`src/rtl/mem_arb_pkg.sv`:
```
// Shared types and default widths for the BRAM arbiter and its round-robin picker.
package mem_arb_pkg;

  localparam int DEF_NUM_REQ      = 2;
  localparam int DEF_ADDR_W       = 16;
  localparam int DEF_DATA_W       = 32;
  localparam int DEF_READ_LATENCY = 2;

  // Ids are sized for the largest supported requester count so one type fits every instance.
  localparam int MAX_REQ = 8;
  localparam int ID_W    = $clog2(MAX_REQ);

  typedef logic [ID_W-1:0] req_id_t;

  typedef struct packed {
    logic    valid;
    req_id_t id;
  } stage_t;

endpackage

```
`src/rtl/rr_grant.sv`:
```
// Round-robin pick: first active request at or above rr_ptr, wrapping; rr_ptr moves past each winner.
module rr_grant
  import mem_arb_pkg::*;
#(
  parameter int NUM_REQ = DEF_NUM_REQ
) (
  input  logic               clk_in,
  input  logic               rst_in,
  input  logic [NUM_REQ-1:0] req,
  input  logic               fire,
  output logic [NUM_REQ-1:0] grant,
  output req_id_t            grant_idx
);

  req_id_t rr_ptr;
  logic    found;

  // NOTE: every output gets a default before the search, so no latch is inferred.
  always_comb begin
    grant     = '0;
    grant_idx = '0;
    found     = 1'b0;
    for (int k = 0; k < NUM_REQ; k++) begin
      for (int i = 0; i < NUM_REQ; i++) begin
        if (!found && req[i] && (((int'(rr_ptr) + k) % NUM_REQ) == i)) begin
          grant[i]  = 1'b1;
          grant_idx = req_id_t'(i);
          found     = 1'b1;
        end
      end
    end
  end

  // NOTE: state registers use non-blocking assignments so every flop samples pre-edge values.
  always_ff @(posedge clk_in or posedge rst_in) begin
    if (rst_in) begin
      rr_ptr <= '0;
    end else if (fire) begin
      rr_ptr <= (grant_idx == req_id_t'(NUM_REQ - 1)) ? '0 : grant_idx + 1'b1;
    end
  end

endmodule

```
`src/rtl/mem_arbiter.sv`:
```
// Round-robin arbiter sharing one fixed-latency BRAM port; routes each response back to its issuer.
module mem_arbiter
  import mem_arb_pkg::*;
#(
  parameter int NUM_REQ      = DEF_NUM_REQ,
  parameter int ADDR_W       = DEF_ADDR_W,
  parameter int DATA_W       = DEF_DATA_W,
  parameter int READ_LATENCY = DEF_READ_LATENCY
) (
  input  logic                                clk_in,
  input  logic                                rst_in,
  input  logic [NUM_REQ-1:0]                  req_valid,
  output logic [NUM_REQ-1:0]                  req_ready,
  input  logic [NUM_REQ-1:0]                  req_we,
  input  logic [NUM_REQ-1:0][ADDR_W-1:0]      req_addr,
  input  logic [NUM_REQ-1:0][DATA_W-1:0]      req_wdata,
  input  logic [NUM_REQ-1:0][DATA_W/8-1:0]    req_wstrb,
  output logic [NUM_REQ-1:0]                  rsp_valid,
  output logic [DATA_W-1:0]                   rsp_rdata,
  output logic                                mem_en,
  output logic [DATA_W/8-1:0]                 mem_we,
  output logic [ADDR_W-1:0]                   mem_addr,
  output logic [DATA_W-1:0]                   mem_wdata,
  input  logic [DATA_W-1:0]                   mem_rdata
);

  localparam int STRB_W = DATA_W / 8;

  logic [NUM_REQ-1:0] req;
  logic [NUM_REQ-1:0] grant;
  req_id_t            grant_idx;
  logic               fire;
  logic [ADDR_W-1:0]  addr_q;
  logic [DATA_W-1:0]  wdata_q;
  stage_t             pipe [READ_LATENCY];

  // Nothing is granted while reset is asserted.
  assign req = req_valid & {NUM_REQ{~rst_in}};

  rr_grant #(.NUM_REQ(NUM_REQ)) u_rr_grant (
    .clk_in    (clk_in),
    .rst_in    (rst_in),
    .req       (req),
    .fire      (fire),
    .grant     (grant),
    .grant_idx (grant_idx)
  );

  assign fire      = |grant;
  assign req_ready = grant;
  assign mem_en    = fire;

  // One-hot grant steers the winner's payload; idle cycles replay the last address/data.
  always_comb begin
    mem_addr  = addr_q;
    mem_wdata = wdata_q;
    mem_we    = '0;
    for (int i = 0; i < NUM_REQ; i++) begin
      if (grant[i]) begin
        mem_addr  = req_addr[i];
        mem_wdata = req_wdata[i];
        mem_we    = req_we[i] ? req_wstrb[i] : {STRB_W{1'b0}};
      end
    end
  end

  // NOTE: the address/data hold registers are pure datapath and carry no reset.
  always_ff @(posedge clk_in) begin
    if (fire) begin
      addr_q  <= mem_addr;
      wdata_q <= mem_wdata;
    end
  end

  // Owner tracking shifts in lockstep with the BRAM read pipeline.
  always_ff @(posedge clk_in or posedge rst_in) begin
    if (rst_in) begin
      for (int s = 0; s < READ_LATENCY; s++) pipe[s] <= '0;
    end else begin
      pipe[0] <= '{valid: fire, id: grant_idx};
      for (int s = 1; s < READ_LATENCY; s++) pipe[s] <= pipe[s-1];
    end
  end

  always_comb begin
    rsp_valid = '0;
    for (int i = 0; i < NUM_REQ; i++) begin
      rsp_valid[i] = pipe[READ_LATENCY-1].valid && (pipe[READ_LATENCY-1].id == req_id_t'(i));
    end
  end

  assign rsp_rdata = mem_rdata;

endmodule

```
`config.mk`:
```
export PLATFORM = ihp-sg13g2
export DESIGN_NAME = mem_arbiter
export DESIGN_NICKNAME = d
export VERILOG_FILES = /design/src/rtl/mem_arb_pkg.sv /design/src/rtl/rr_grant.sv /design/src/rtl/mem_arbiter.sv
export SDC_FILE = /design/constraint.sdc
export NUM_CORES = 1
export LEC_CHECK = 0
export BUFFER_PORTS_ARGS = -buffer_cell sg13g2_buf_2
export CAP_MARGIN = 20
export CORE_ASPECT_RATIO = 0.9
export CORE_MARGIN = 20
export CORE_UTILIZATION = 43
export CTS_BUF_LIST = sg13g2_buf_2
export CTS_CLUSTER_DIAMETER = 30
export DETAILED_ROUTE_END_ITERATION = 8
export PLACE_DENSITY = 0.8
export SLEW_MARGIN = 0
export SYNTH_ARGS = -nofsm -noshare
export SYNTH_HDL_FRONTEND = slang
export SYNTH_HIERARCHICAL = 1
export SYNTH_SLANG_ARGS = --single-unit
```
`constraint.sdc`:
```
create_clock -name clk_in -period 1 [get_ports clk_in]
set_input_delay 0.05 -clock clk_in [delete_from_list [all_inputs] [get_ports clk_in]]
set_output_delay 0.05 -clock clk_in [all_outputs]
set_load 0.02 [all_outputs]
```
==> metrics.yaml, run 1 <==
yosys.cell_count.top_type: "sg13g2_mux2_1"
highest_routed_metal_layer: "Metal4"
setup-tns-final_ns: -16.51
route.layer.metal2.wl_um: 9940
clock_pin_slew_on_the_worst_setup_and_hold_paths_ns: 0.06
grt_setup_unrepaired: "yes"
htree_num_levels: 4
drtIter0Drc: 133
drc: 0
antenna_found_initial: 0
via_per_inst: 5.19
irDropWorstVdd_v: 0.00532
netlist-cell-type-count: 20
layout-drive-gt1-share: 0.395
ant_nets: 0
grt_first_pass_wirelength_um: 25100
setup.worst_path.start: "u_rr_grant/rr_ptr[0]"
synth_instances: 284
worst_setup_path_endpoint: "mem_wdata[10]"
timing.critical_path.arrival_ns: 1.29
port_buffers: 166
rrSetupSlack_ns: -0.06
synth_flop_cell: "sg13g2_dfrbpq_1"
worstPathRequired_ns: 0.95
maxCapViolCount: 0
core_mm2: 0.0140
synth.yosys.seq_area_share: 0.437
metal3_length_um: 6960
clock_latency_ns: 0.32
finalMaxSlewViolations: 0
timing_worst_slew_pin_value_ns: 0.206
globalRouteTotalUtil: 0.0881
ff2ff_path_depth: 6
postLayoutSetupSlackWorst_ns: -0.337
dpl.hpwl_um: 12400
cts_buffer_depth: 2
detailedRoute.firstPassIterationCount: 4
drt_wl_total_um: 17400
fmax_mhz: 748
post-synth-top-area-cell: "sg13g2_dfrbpq_1"
failed_checks: "fanout limit, setup timing"
dieHeight_um: 156
yosysTopAreaCellShare: 0.437
cts_buffers: 17
sinks_on_clock_net: 57
final_worst_path_period_need_ns: 1.34
post_synth.cell_area_avg_um2: 22.5
area_growth_pct: 58.2
crit_fanout: 8
r2r-start: "u_rr_grant/rr_ptr[0]"
die_width_um: 169
start_util: 0.455
power_per_cell_area_mw_per_mm2: 661
type_of_the_worst_min_delay_path: "in -> reg"
overall_power_of_the_completed_layout_mw: 6.68
timing.max_slew.rel_slack: 0.918
routed-wl-metal4_um: 472
number_of_fill_cells: 550
finalClockSkew_ns: 0.0116
row_count: 29
worstSetupStartpointType: "flop"
setup_viol: 63
pin_count: 231
critical_path.reg2reg.endpoint: "wdata_q[29]"
well_tap_count: 0
grt_overflow_total: 0
pins_over_their_fanout_limit: 1
run_status: "finished, violations left"
synth.top_cells.by_area: "sg13g2_dfrbpq_1 44%, sg13g2_mux2_1 40%, sg13g2_buf_16 4.3%, sg13g2_buf_1 4.0%, sg13g2_buf_8 2.2%"
end_kind: "output port"
hold_viol: 0
routedWlPerCell_um: 29.4
yosysWarningCount: 4
vias: 3064
period_share: 1.34
fin_nets: 727
antennaDiodeCount: 0
grt_pass1_vias: 3278
clock-root-buffer: "sg13g2_buf_2"
syn-cell-area_mm2: 0.00639
synth.ff_latch_count: 57
worstHoldPathCells: 3
power_leakage_nw: 368
crit_type: "reg -> out"
finalCoreUtilization: 0.719
tritoncts: "built"
finalWeightedCongestion: 0.598
design.die.area_mm2: 0.0262
ys_top_cells_by_count: "141 x sg13g2_mux2_1, 57 x sg13g2_dfrbpq_1, 35 x sg13g2_buf_1, 8 x sg13g2_nand3_1"
maximum_number_of_pins_on_one_net_before_global_route_repair: 17
[report_power, final]
group,switching [mW],internal [mW]
Clock,0.578,0.350
Combinational,0.845,1.35
Sequential,0.0776,3.48
[layer usage]
layer   vias up  global-route usage
Metal1     1571                   -
Metal2     1420               0.237
Metal3       73               0.128
Metal4        0             0.00177
Metal5        -                   0
[state kept, by name, indices dropped and copies added, names as in the netlist]
register / cells
addr_q: 16
wdata_q: 32
u_rr_grant/rr_ptr: 1
pipe: 8
[layout by cell type (no fill, tap or decap), drive strengths merged, types with 4 or more instances in the layout]
master / count
dfrbpq: 57
buf: 246
mux2: 144
o21ai: 4
inv: 12
nand3: 8
tiehi: 48
dlygate4sd3: 58
[area by class of cell]
| class | instances | area [um2] | area share |
|---|---|---|---|
| clock inverters | 7 | 38.1 | 0.00377 |
| tie cells | 50 | 363 | 0.0359 |
| flip-flops and latches | 57 | 2790 | 0.276 |
| repair buffers | 287 | 3890 | 0.385 |
| inverters | 5 | 27.2 | 0.00269 |
| clock buffers | 17 | 154 | 0.0153 |
| multi-input cells | 167 | 2840 | 0.281 |
[how the worst min path moves through the flow]
| stage | start | to | slack (ns) |
|---|---|---|---|
| 3_5_place_dp | mem_rdata[1] | rsp_rdata[1] | 0.10 |
| 4_1_cts | rst_in | u_rr_grant/rr_ptr[0] | 0.0005 |
| 6_report | req_addr[15] | addr_q[15] | 0.04 |
| 2_1_floorplan | rst_in | u_rr_grant/rr_ptr[0] | 0.18 |
| 5_1_grt | req_wdata[14] | wdata_q[14] | 0.0007 |
| 3_3_place_gp | mem_rdata[1] | rsp_rdata[1] | 0.10 |
[cells by family (layout without fill, tap and decap cells)]
| logic type | Yosys count | in the layout | synth area share |
|---|---|---|---|
| AO/OA/AOI/OAI | 6 | 6 | 0.00852 |
| buffers and inverters | 58 | 316 | 0.118 |
| flip-flops | 57 | 57 | 0.437 |
| multiplexers | 144 | 144 | 0.410 |
| other | 2 | 50 | 0.00227 |
| AND/OR/NAND/NOR | 17 | 17 | 0.0244 |
[worst max-delay path, cell delays in order (launching register included)]
cell	delay, ns
sg13g2_dfrbpq_2	0.21
sg13g2_a21oi_2	0.12
sg13g2_buf_8	0.14
sg13g2_buf_8	0.09
sg13g2_mux2_1	0.17
sg13g2_mux2_1	0.14
sg13g2_buf_2	0.12
[metrics by stage]
stage / cells / hold WS (ns) / setup WS, ns / instance area [um2]
after floorplan: 332 / 0.179 / -0.0606 / 6800
after global placement: 488 / 0.100 / -0.0596 / 8240
after detailed placement: 488 / 0.100 / -0.0907 / 8240
after CTS: 575 / 0.000498 / -0.334 / 9700
after global routing: 590 / 0.000707 / -0.443 / 10100
final: 590 / 0.0369 / -0.337 / 10100
[timing repair]
item	CTS	global route
cloned	0	0
pin swaps	2	3
resized for setup	29	17
setup buffers	15	5
endpoints found under the hold margin	48	10
endpoints found under the setup margin	54	77
hold buffers	48	10
(Power assumes the default switching activity.)
==> run 2: changes to the inputs <==
CORE_UTILIZATION = 50   (was 43)
PLACE_DENSITY = 0.88   (was 0.8)
clock period = 1.7 ns   (was 1 ns; I/O delays follow)
==> metrics.yaml, run 2 (synthesis results as in run 1) <==
groute.layer.metal4.usage: 0.00138  # -0.000389
tritoncts: "built"
core_mm2: 0.0121  # -14%
postCtsSetupRepairBufs: 0  # -15
clock-root-buffer: "sg13g2_buf_2"
flip_flop_count_of_the_largest_register_after_layout: 32  # unchanged
power_per_cell_area_mw_per_mm2: 412  # -38%
failed_checks: "fanout limit"
type_of_the_worst_min_delay_path: "in -> reg"
pin_count: 231  # unchanged
cts_buffers: 17  # unchanged
setup_viol: 0  # -100%
layout-drive-gt1-share: 0.360  # -0.0349
finalClockSkew_ns: 0.00600  # -0.00564 ns
dieHeight_um: 147  # -5.4%
htree_num_levels: 4  # unchanged
timing.max_slew.rel_slack: 0.917  # -0.00130
period_share: 0.900
design.die.area_mm2: 0.0234  # -11%
grt_busiest_layer: "Metal2"
crit_type: "reg -> out"
area_growth_pct: 37.5
dpl.hpwl_um: 11700  # -5.9%
fmax_mhz: 653
crit_fanout: 8  # unchanged
run_status: "finished, violations left"
max_flop_register: "wdata_q"
grt_first_pass_wirelength_um: 22400  # -11%
rrSetupSlack_ns: 0.52  # +0.58 ns
globalRouteTotalUtil: 0.0866  # -0.00150
maximum_number_of_pins_on_one_net_before_global_route_repair: 17  # unchanged
use_metal3: 0.120  # -0.00827
worstPathRequired_ns: 1.62  # +0.67 ns
detailedRoute.firstPassIterationCount: 4  # unchanged
grt_pass1_vias: 3101  # -5.4%
vias: 2816  # -8.1%
hold_slack_ns: 0.0348  # -0.00211 ns
clock_pin_slew_on_the_worst_setup_and_hold_paths_ns: 0.05  # about the same
power_leakage_nw: 285  # -23%
timing_worst_slew_pin_value_ns: 0.209  # +0.00325 ns
drc: 0  # unchanged
routedWlPerCell_um: 27.3  # -7.4%
cts_buffer_depth: 2  # unchanged
number_of_fill_cells: 513  # -6.7%
finalMaxSlewViolations: 0  # unchanged
drtIter0Drc: 160  # +20%
die_width_um: 159  # -5.5%
sinks_on_clock_net: 57  # unchanged
layout_top_registers: "wdata_q x32, addr_q x16, pipe x8"
fin_nets: 687  # -5.5%
grt_overflow_total: 0  # unchanged
port_buffers: 166  # unchanged
row_count: 27  # -6.9%
antenna_found_initial: 0  # unchanged
clock_latency_ns: 0.31  # about the same
well_tap_count: 0  # unchanged
antennaDiodeCount: 0  # unchanged
timing.critical_path.arrival_ns: 1.45  # +0.16 ns
via_per_inst: 5.12  # -1.4%
grt_setup_unrepaired: "no"
hold_viol: 0  # unchanged
mostFrequentLayoutCells: "192 x sg13g2_buf_2, 141 x sg13g2_mux2_1, 57 x sg13g2_dfrbpq_1"
finalWeightedCongestion: 0.596  # -0.38%
leading_cell_type_in_the_layout_fill_and_taps_excluded: "sg13g2_buf_2"
start_util: 0.528  # +0.0733
pins_over_their_fanout_limit: 1  # unchanged
end_kind: "output port"
maxCapViolCount: 0  # unchanged
worstSetupStartpointType: "flop"
setup-tns-final_ns: 0  # +16.51 ns
final_worst_path_period_need_ns: 1.53
drt_wl_total_um: 15000  # -14%
ant_nets: 0  # unchanged
irDropWorstVdd_v: 0.00595  # +12%
grt.metal2_usage: 0.242  # +0.00470
run 2: cell count changes in the layout (fill, tap and decap cells not counted):
cell / before / now
sg13g2_buf_8: 37 / 1
sg13g2_buf_2: 178 / 192
sg13g2_buf_16: 10 / 0
sg13g2_dlygate4sd3_1: 58 / 49
sg13g2_a21oi_1: 1 / 2
sg13g2_a21oi_2: 1 / 0
sg13g2_buf_1: 20 / 21
sg13g2_dfrbpq_1: 56 / 57
sg13g2_dfrbpq_2: 1 / 0
sg13g2_or2_1: 0 / 1
sg13g2_or2_2: 1 / 0
run 2: timing repair:
item                       in CTS  in global routing
hold endpoints to repair       49                  0
setup endpoints to repair       0                 23
hold buffers                   49                  0
resized for setup               0                  5
run 2: routing by layer:
metal	wire [um]	vias to the layer above	share of wire
Metal1	-	1489	-
Metal2	8860	1270	0.59
Metal3	5900	57	0.39
Metal4	223	0	0.015
Metal5	0	-	0
run 2: final timing paths:
kind | startpoint | cells past startpoint | to
max | u_rr_grant/rr_ptr[0] | 6 | mem_wdata[24]
max in group asynchronous | rst_in | 3 | u_rr_grant/rr_ptr[0]
min in group asynchronous | rst_in | 2 | pipe[7]
min | rst_in | 4 | u_rr_grant/rr_ptr[0]
min reg2reg | pipe[4] | 0 | pipe[0]
max reg2reg | u_rr_grant/rr_ptr[0] | 6 | wdata_q[9]
run 2: layout make-up:
class | count | area (um2) | area share
multi-input cells | 167 | 2830 | 0.322
clock inverters | 7 | 38.1 | 0.00434
flip-flops and latches | 57 | 2790 | 0.318
clock buffers | 17 | 154 | 0.0176
inverters | 5 | 27.2 | 0.00310
repair buffers | 247 | 2580 | 0.294
tie cells | 50 | 363 | 0.0413
run 2: critical path: stages (launching register included):
cell and delay [ns]:
sg13g2_dfrbpq_1 0.20, sg13g2_a21oi_1 0.10, sg13g2_buf_2 0.16, sg13g2_buf_1 0.22, sg13g2_mux2_1 0.22, sg13g2_mux2_1 0.13, sg13g2_buf_2 0.10
run 2: stage by stage:
stage / power, mW / util / area [um2] / setup WS (ns) / instances
final: 3.62 / 0.726 / 8780 / 0.169 / 550
after global routing: 3.78 / 0.726 / 8780 / 0.0233 / 550
after CTS: 3.64 / 0.725 / 8770 / 0.0447 / 550
after detailed placement: 3.06 / 0.643 / 7780 / 0.334 / 477
after global placement: 3.02 / 0.643 / 7780 / 0.370 / 477
after floorplan: 2.80 / - / 6740 / 0.553 / 332
run 2: power breakdown:
part           switching [mW]  total, mW  internal (mW)
logic                   0.437       1.02          0.586
registers              0.0382       2.09           2.05
clock network           0.309      0.514          0.206
==> run 3: changes to the inputs <==
HOLD_SLACK_MARGIN = 0.15   (was unset)
SETUP_SLACK_MARGIN = 0.4   (was unset)
==> metrics.yaml, run 3 (synthesis results as in run 1) <==
grt_pass1_vias: 3710  # +20%
setup-tns-final_ns: 0  # unchanged
finalMaxSlewViolations: 0  # unchanged
routedWlPerCell_um: 36.9  # +36%
area_growth_pct: 78.7
timing_worst_slew_pin_value_ns: 0.267  # +0.0580 ns
cts_buffers: 17  # unchanged
failed_checks: "fanout limit"
overall_power_of_the_completed_layout_mw: 4.22  # +17%
well_tap_count: 0  # unchanged
cts_buffer_depth: 2  # unchanged
grt_setup_unrepaired: "yes"
grt_first_pass_wirelength_um: 29900  # +34%
detailedRoute.firstPassIterationCount: 4  # unchanged
drc: 0  # unchanged
worstPathRequired_ns: 1.89  # +0.27 ns
final_worst_path_period_need_ns: 1.63  # +0.104 ns
worstSetupStartpointType: "flop"
irDropWorstVdd_v: 0.00700  # +18%
antenna_found_initial: 0  # unchanged
globalRouteTotalUtil: 0.118  # +0.0317
grt_overflow_total: 0  # unchanged
port_buffers: 166  # unchanged
layout_top_registers: "wdata_q x32, addr_q x16, pipe x8"
mostFrequentLayoutCells: "167 x sg13g2_buf_2, 140 x sg13g2_mux2_1, 98 x sg13g2_dlygate4sd3_1"
design_area_mm2: 0.0114  # +30%
leading_cell_type_in_the_layout_fill_and_taps_excluded: "sg13g2_buf_2"
run_status: "finished, violations left"
pin_count: 231  # unchanged
drt_wl_total_um: 24600  # +64%
core_mm2: 0.0121  # unchanged
type_of_the_worst_min_delay_path: "in -> out"
vias: 3980  # +41%
period_share: 0.961  # +0.0610
metal3_length_um: 8660  # +47%
rrSetupSlack_ns: 0.07  # -0.45 ns
power_per_cell_area_mw_per_mm2: 370  # -10%
tritoncts: "built"
finalWeightedCongestion: 0.596  # unchanged
fmax_mhz: 612  # -6.3%
dieHeight_um: 147  # unchanged
finalClockSkew_ns: 0.0199  # +0.0139 ns
max_flop_register: "wdata_q"
routed-wl-metal4_um: 2080  # +830%
flip_flop_count_of_the_largest_register_after_layout: 32  # unchanged
timing.max_slew.rel_slack: 0.893  # -0.0231
clock_pin_slew_on_the_worst_setup_and_hold_paths_ns: 0.05  # about the same
crit_fanout: 2  # -6
via_per_inst: 5.97  # +17%
critical-path-top-cell-by-count: "sg13g2_buf_1"
dpl.hpwl_um: 11700  # unchanged
end_kind: "flop"
crit_type: "reg -> reg"
antennaDiodeCount: 0  # unchanged
post_dp_cell_area_mm2: 0.00778  # unchanged
clock_latency_ns: 0.33  # +0.02 ns
drtIter0Drc: 367  # +130%
hold_viol: 0  # unchanged
max_stage_delay_ns: 0.20  # -0.02 ns
number_of_fill_cells: 214  # -58%
timing.critical_path.arrival_ns: 1.83  # +0.38 ns
crit_path_top_delay_cell: "sg13g2_dfrbpq_2"
row_count: 27  # unchanged
start_util: 0.528  # unchanged
power_leakage_nw: 213  # -25%
layout-drive-gt1-share: 0.358  # -0.00168
setup_viol: 0  # unchanged
design.die.area_mm2: 0.0234  # unchanged
route.layer.metal2.wl_um: 13900  # +57%
htree_num_levels: 4  # unchanged
cp_cell_sequence: "nand2b_1 > buf_2 > buf_8 > buf_1 > buf_2 > buf_2 > buf_1 > buf_1 > buf_1 > buf_2 > buf_2 > buf_1 > buf_2 > buf_1 > buf_1 > buf_1 > buf_2 > a21oi_2"
maximum_number_of_pins_on_one_net_before_global_route_repair: 17  # unchanged
sinks_on_clock_net: 57  # unchanged
clock-root-buffer: "sg13g2_buf_2"
pins_over_their_fanout_limit: 1  # unchanged
maxCapViolCount: 0  # unchanged
ant_nets: 0  # unchanged
fin_nets: 804  # +17%
die_width_um: 159  # unchanged
run 3: cell count changes in the layout (fill, tap and decap cells not counted), moves of 2 or more:
cell	delta
sg13g2_dlygate4sd3_1	+49
sg13g2_buf_8	+44
sg13g2_buf_1	+31
sg13g2_buf_2	-25
sg13g2_buf_16	+17
sg13g2_a21oi_1	-2
sg13g2_a21oi_2	+2
run 3: where the power goes:
group / switching [mW] / internal, mW
Clock: 0.362 / 0.206
Combinational: 0.614 / 0.941
Sequential: 0.0523 / 2.05
run 3: worst paths after layout:
kind | startpoint | end | cells past startpoint
max | u_rr_grant/rr_ptr[0] | u_rr_grant/rr_ptr[0] | 18
min | mem_rdata[12] | rsp_rdata[12] | 0
min in group asynchronous | rst_in | pipe[1] | 2
max in group asynchronous | rst_in | u_rr_grant/rr_ptr[0] | 3
min reg2reg | pipe[5] | pipe[1] | 0
max reg2reg | u_rr_grant/rr_ptr[0] | u_rr_grant/rr_ptr[0] | 18
run 3: cell type report:
cell class	count	area (um2)	area share
tie cells	50	363	0.0318
flip-flops and latches	57	2790	0.245
clock inverters	7	38.1	0.00334
inverters	5	27.2	0.00238
repair buffers	364	5200	0.455
multi-input cells	167	2840	0.249
clock buffers	17	154	0.0135
run 3: what timing repair did:
| item | 4_1_cts | 5_1_grt |
|---|---|---|
| endpoints found under the setup margin | 53 | 55 |
| hold endpoints to repair | 50 | 0 |
| hold buffers | 98 | 0 |
| cloned | 0 | 0 |
| setup buffers | 39 | 29 |
| pin swaps | 5 | 1 |
| gates resized for setup | 86 | 56 |
run 3: layer usage:
| metal | part of all wire | vias up | GRT usage |
|---|---|---|---|
| Metal4 | 0.084 | 2 | 0.00826 |
| Metal2 | 0.56 | 1984 | 0.351 |
| Metal5 | 0.000041 | - | 0 |
| Metal1 | - | 1727 | - |
| Metal3 | 0.35 | 267 | 0.143 |
run 3: metrics by stage:
stage,std cells,setup slack (ns),util,hold WS (ns)
floorplan,332,0.553,-,0.184
global placement,477,0.370,0.643,0.170
detailed placement,477,0.334,0.643,0.170
CTS,638,0.284,0.873,0.158
global route,667,0.00611,0.944,0.170
finish,667,0.0657,0.944,0.170
run 3: critical path: cells and delay by family (launching register included):
kind / cells / cell delay, ns
buffers and inverters: 16 / 1.15
AND/OR/NAND/NOR: 1 / 0.11
flip-flops: 1 / 0.20
AO/OA/AOI/OAI: 1 / 0.06
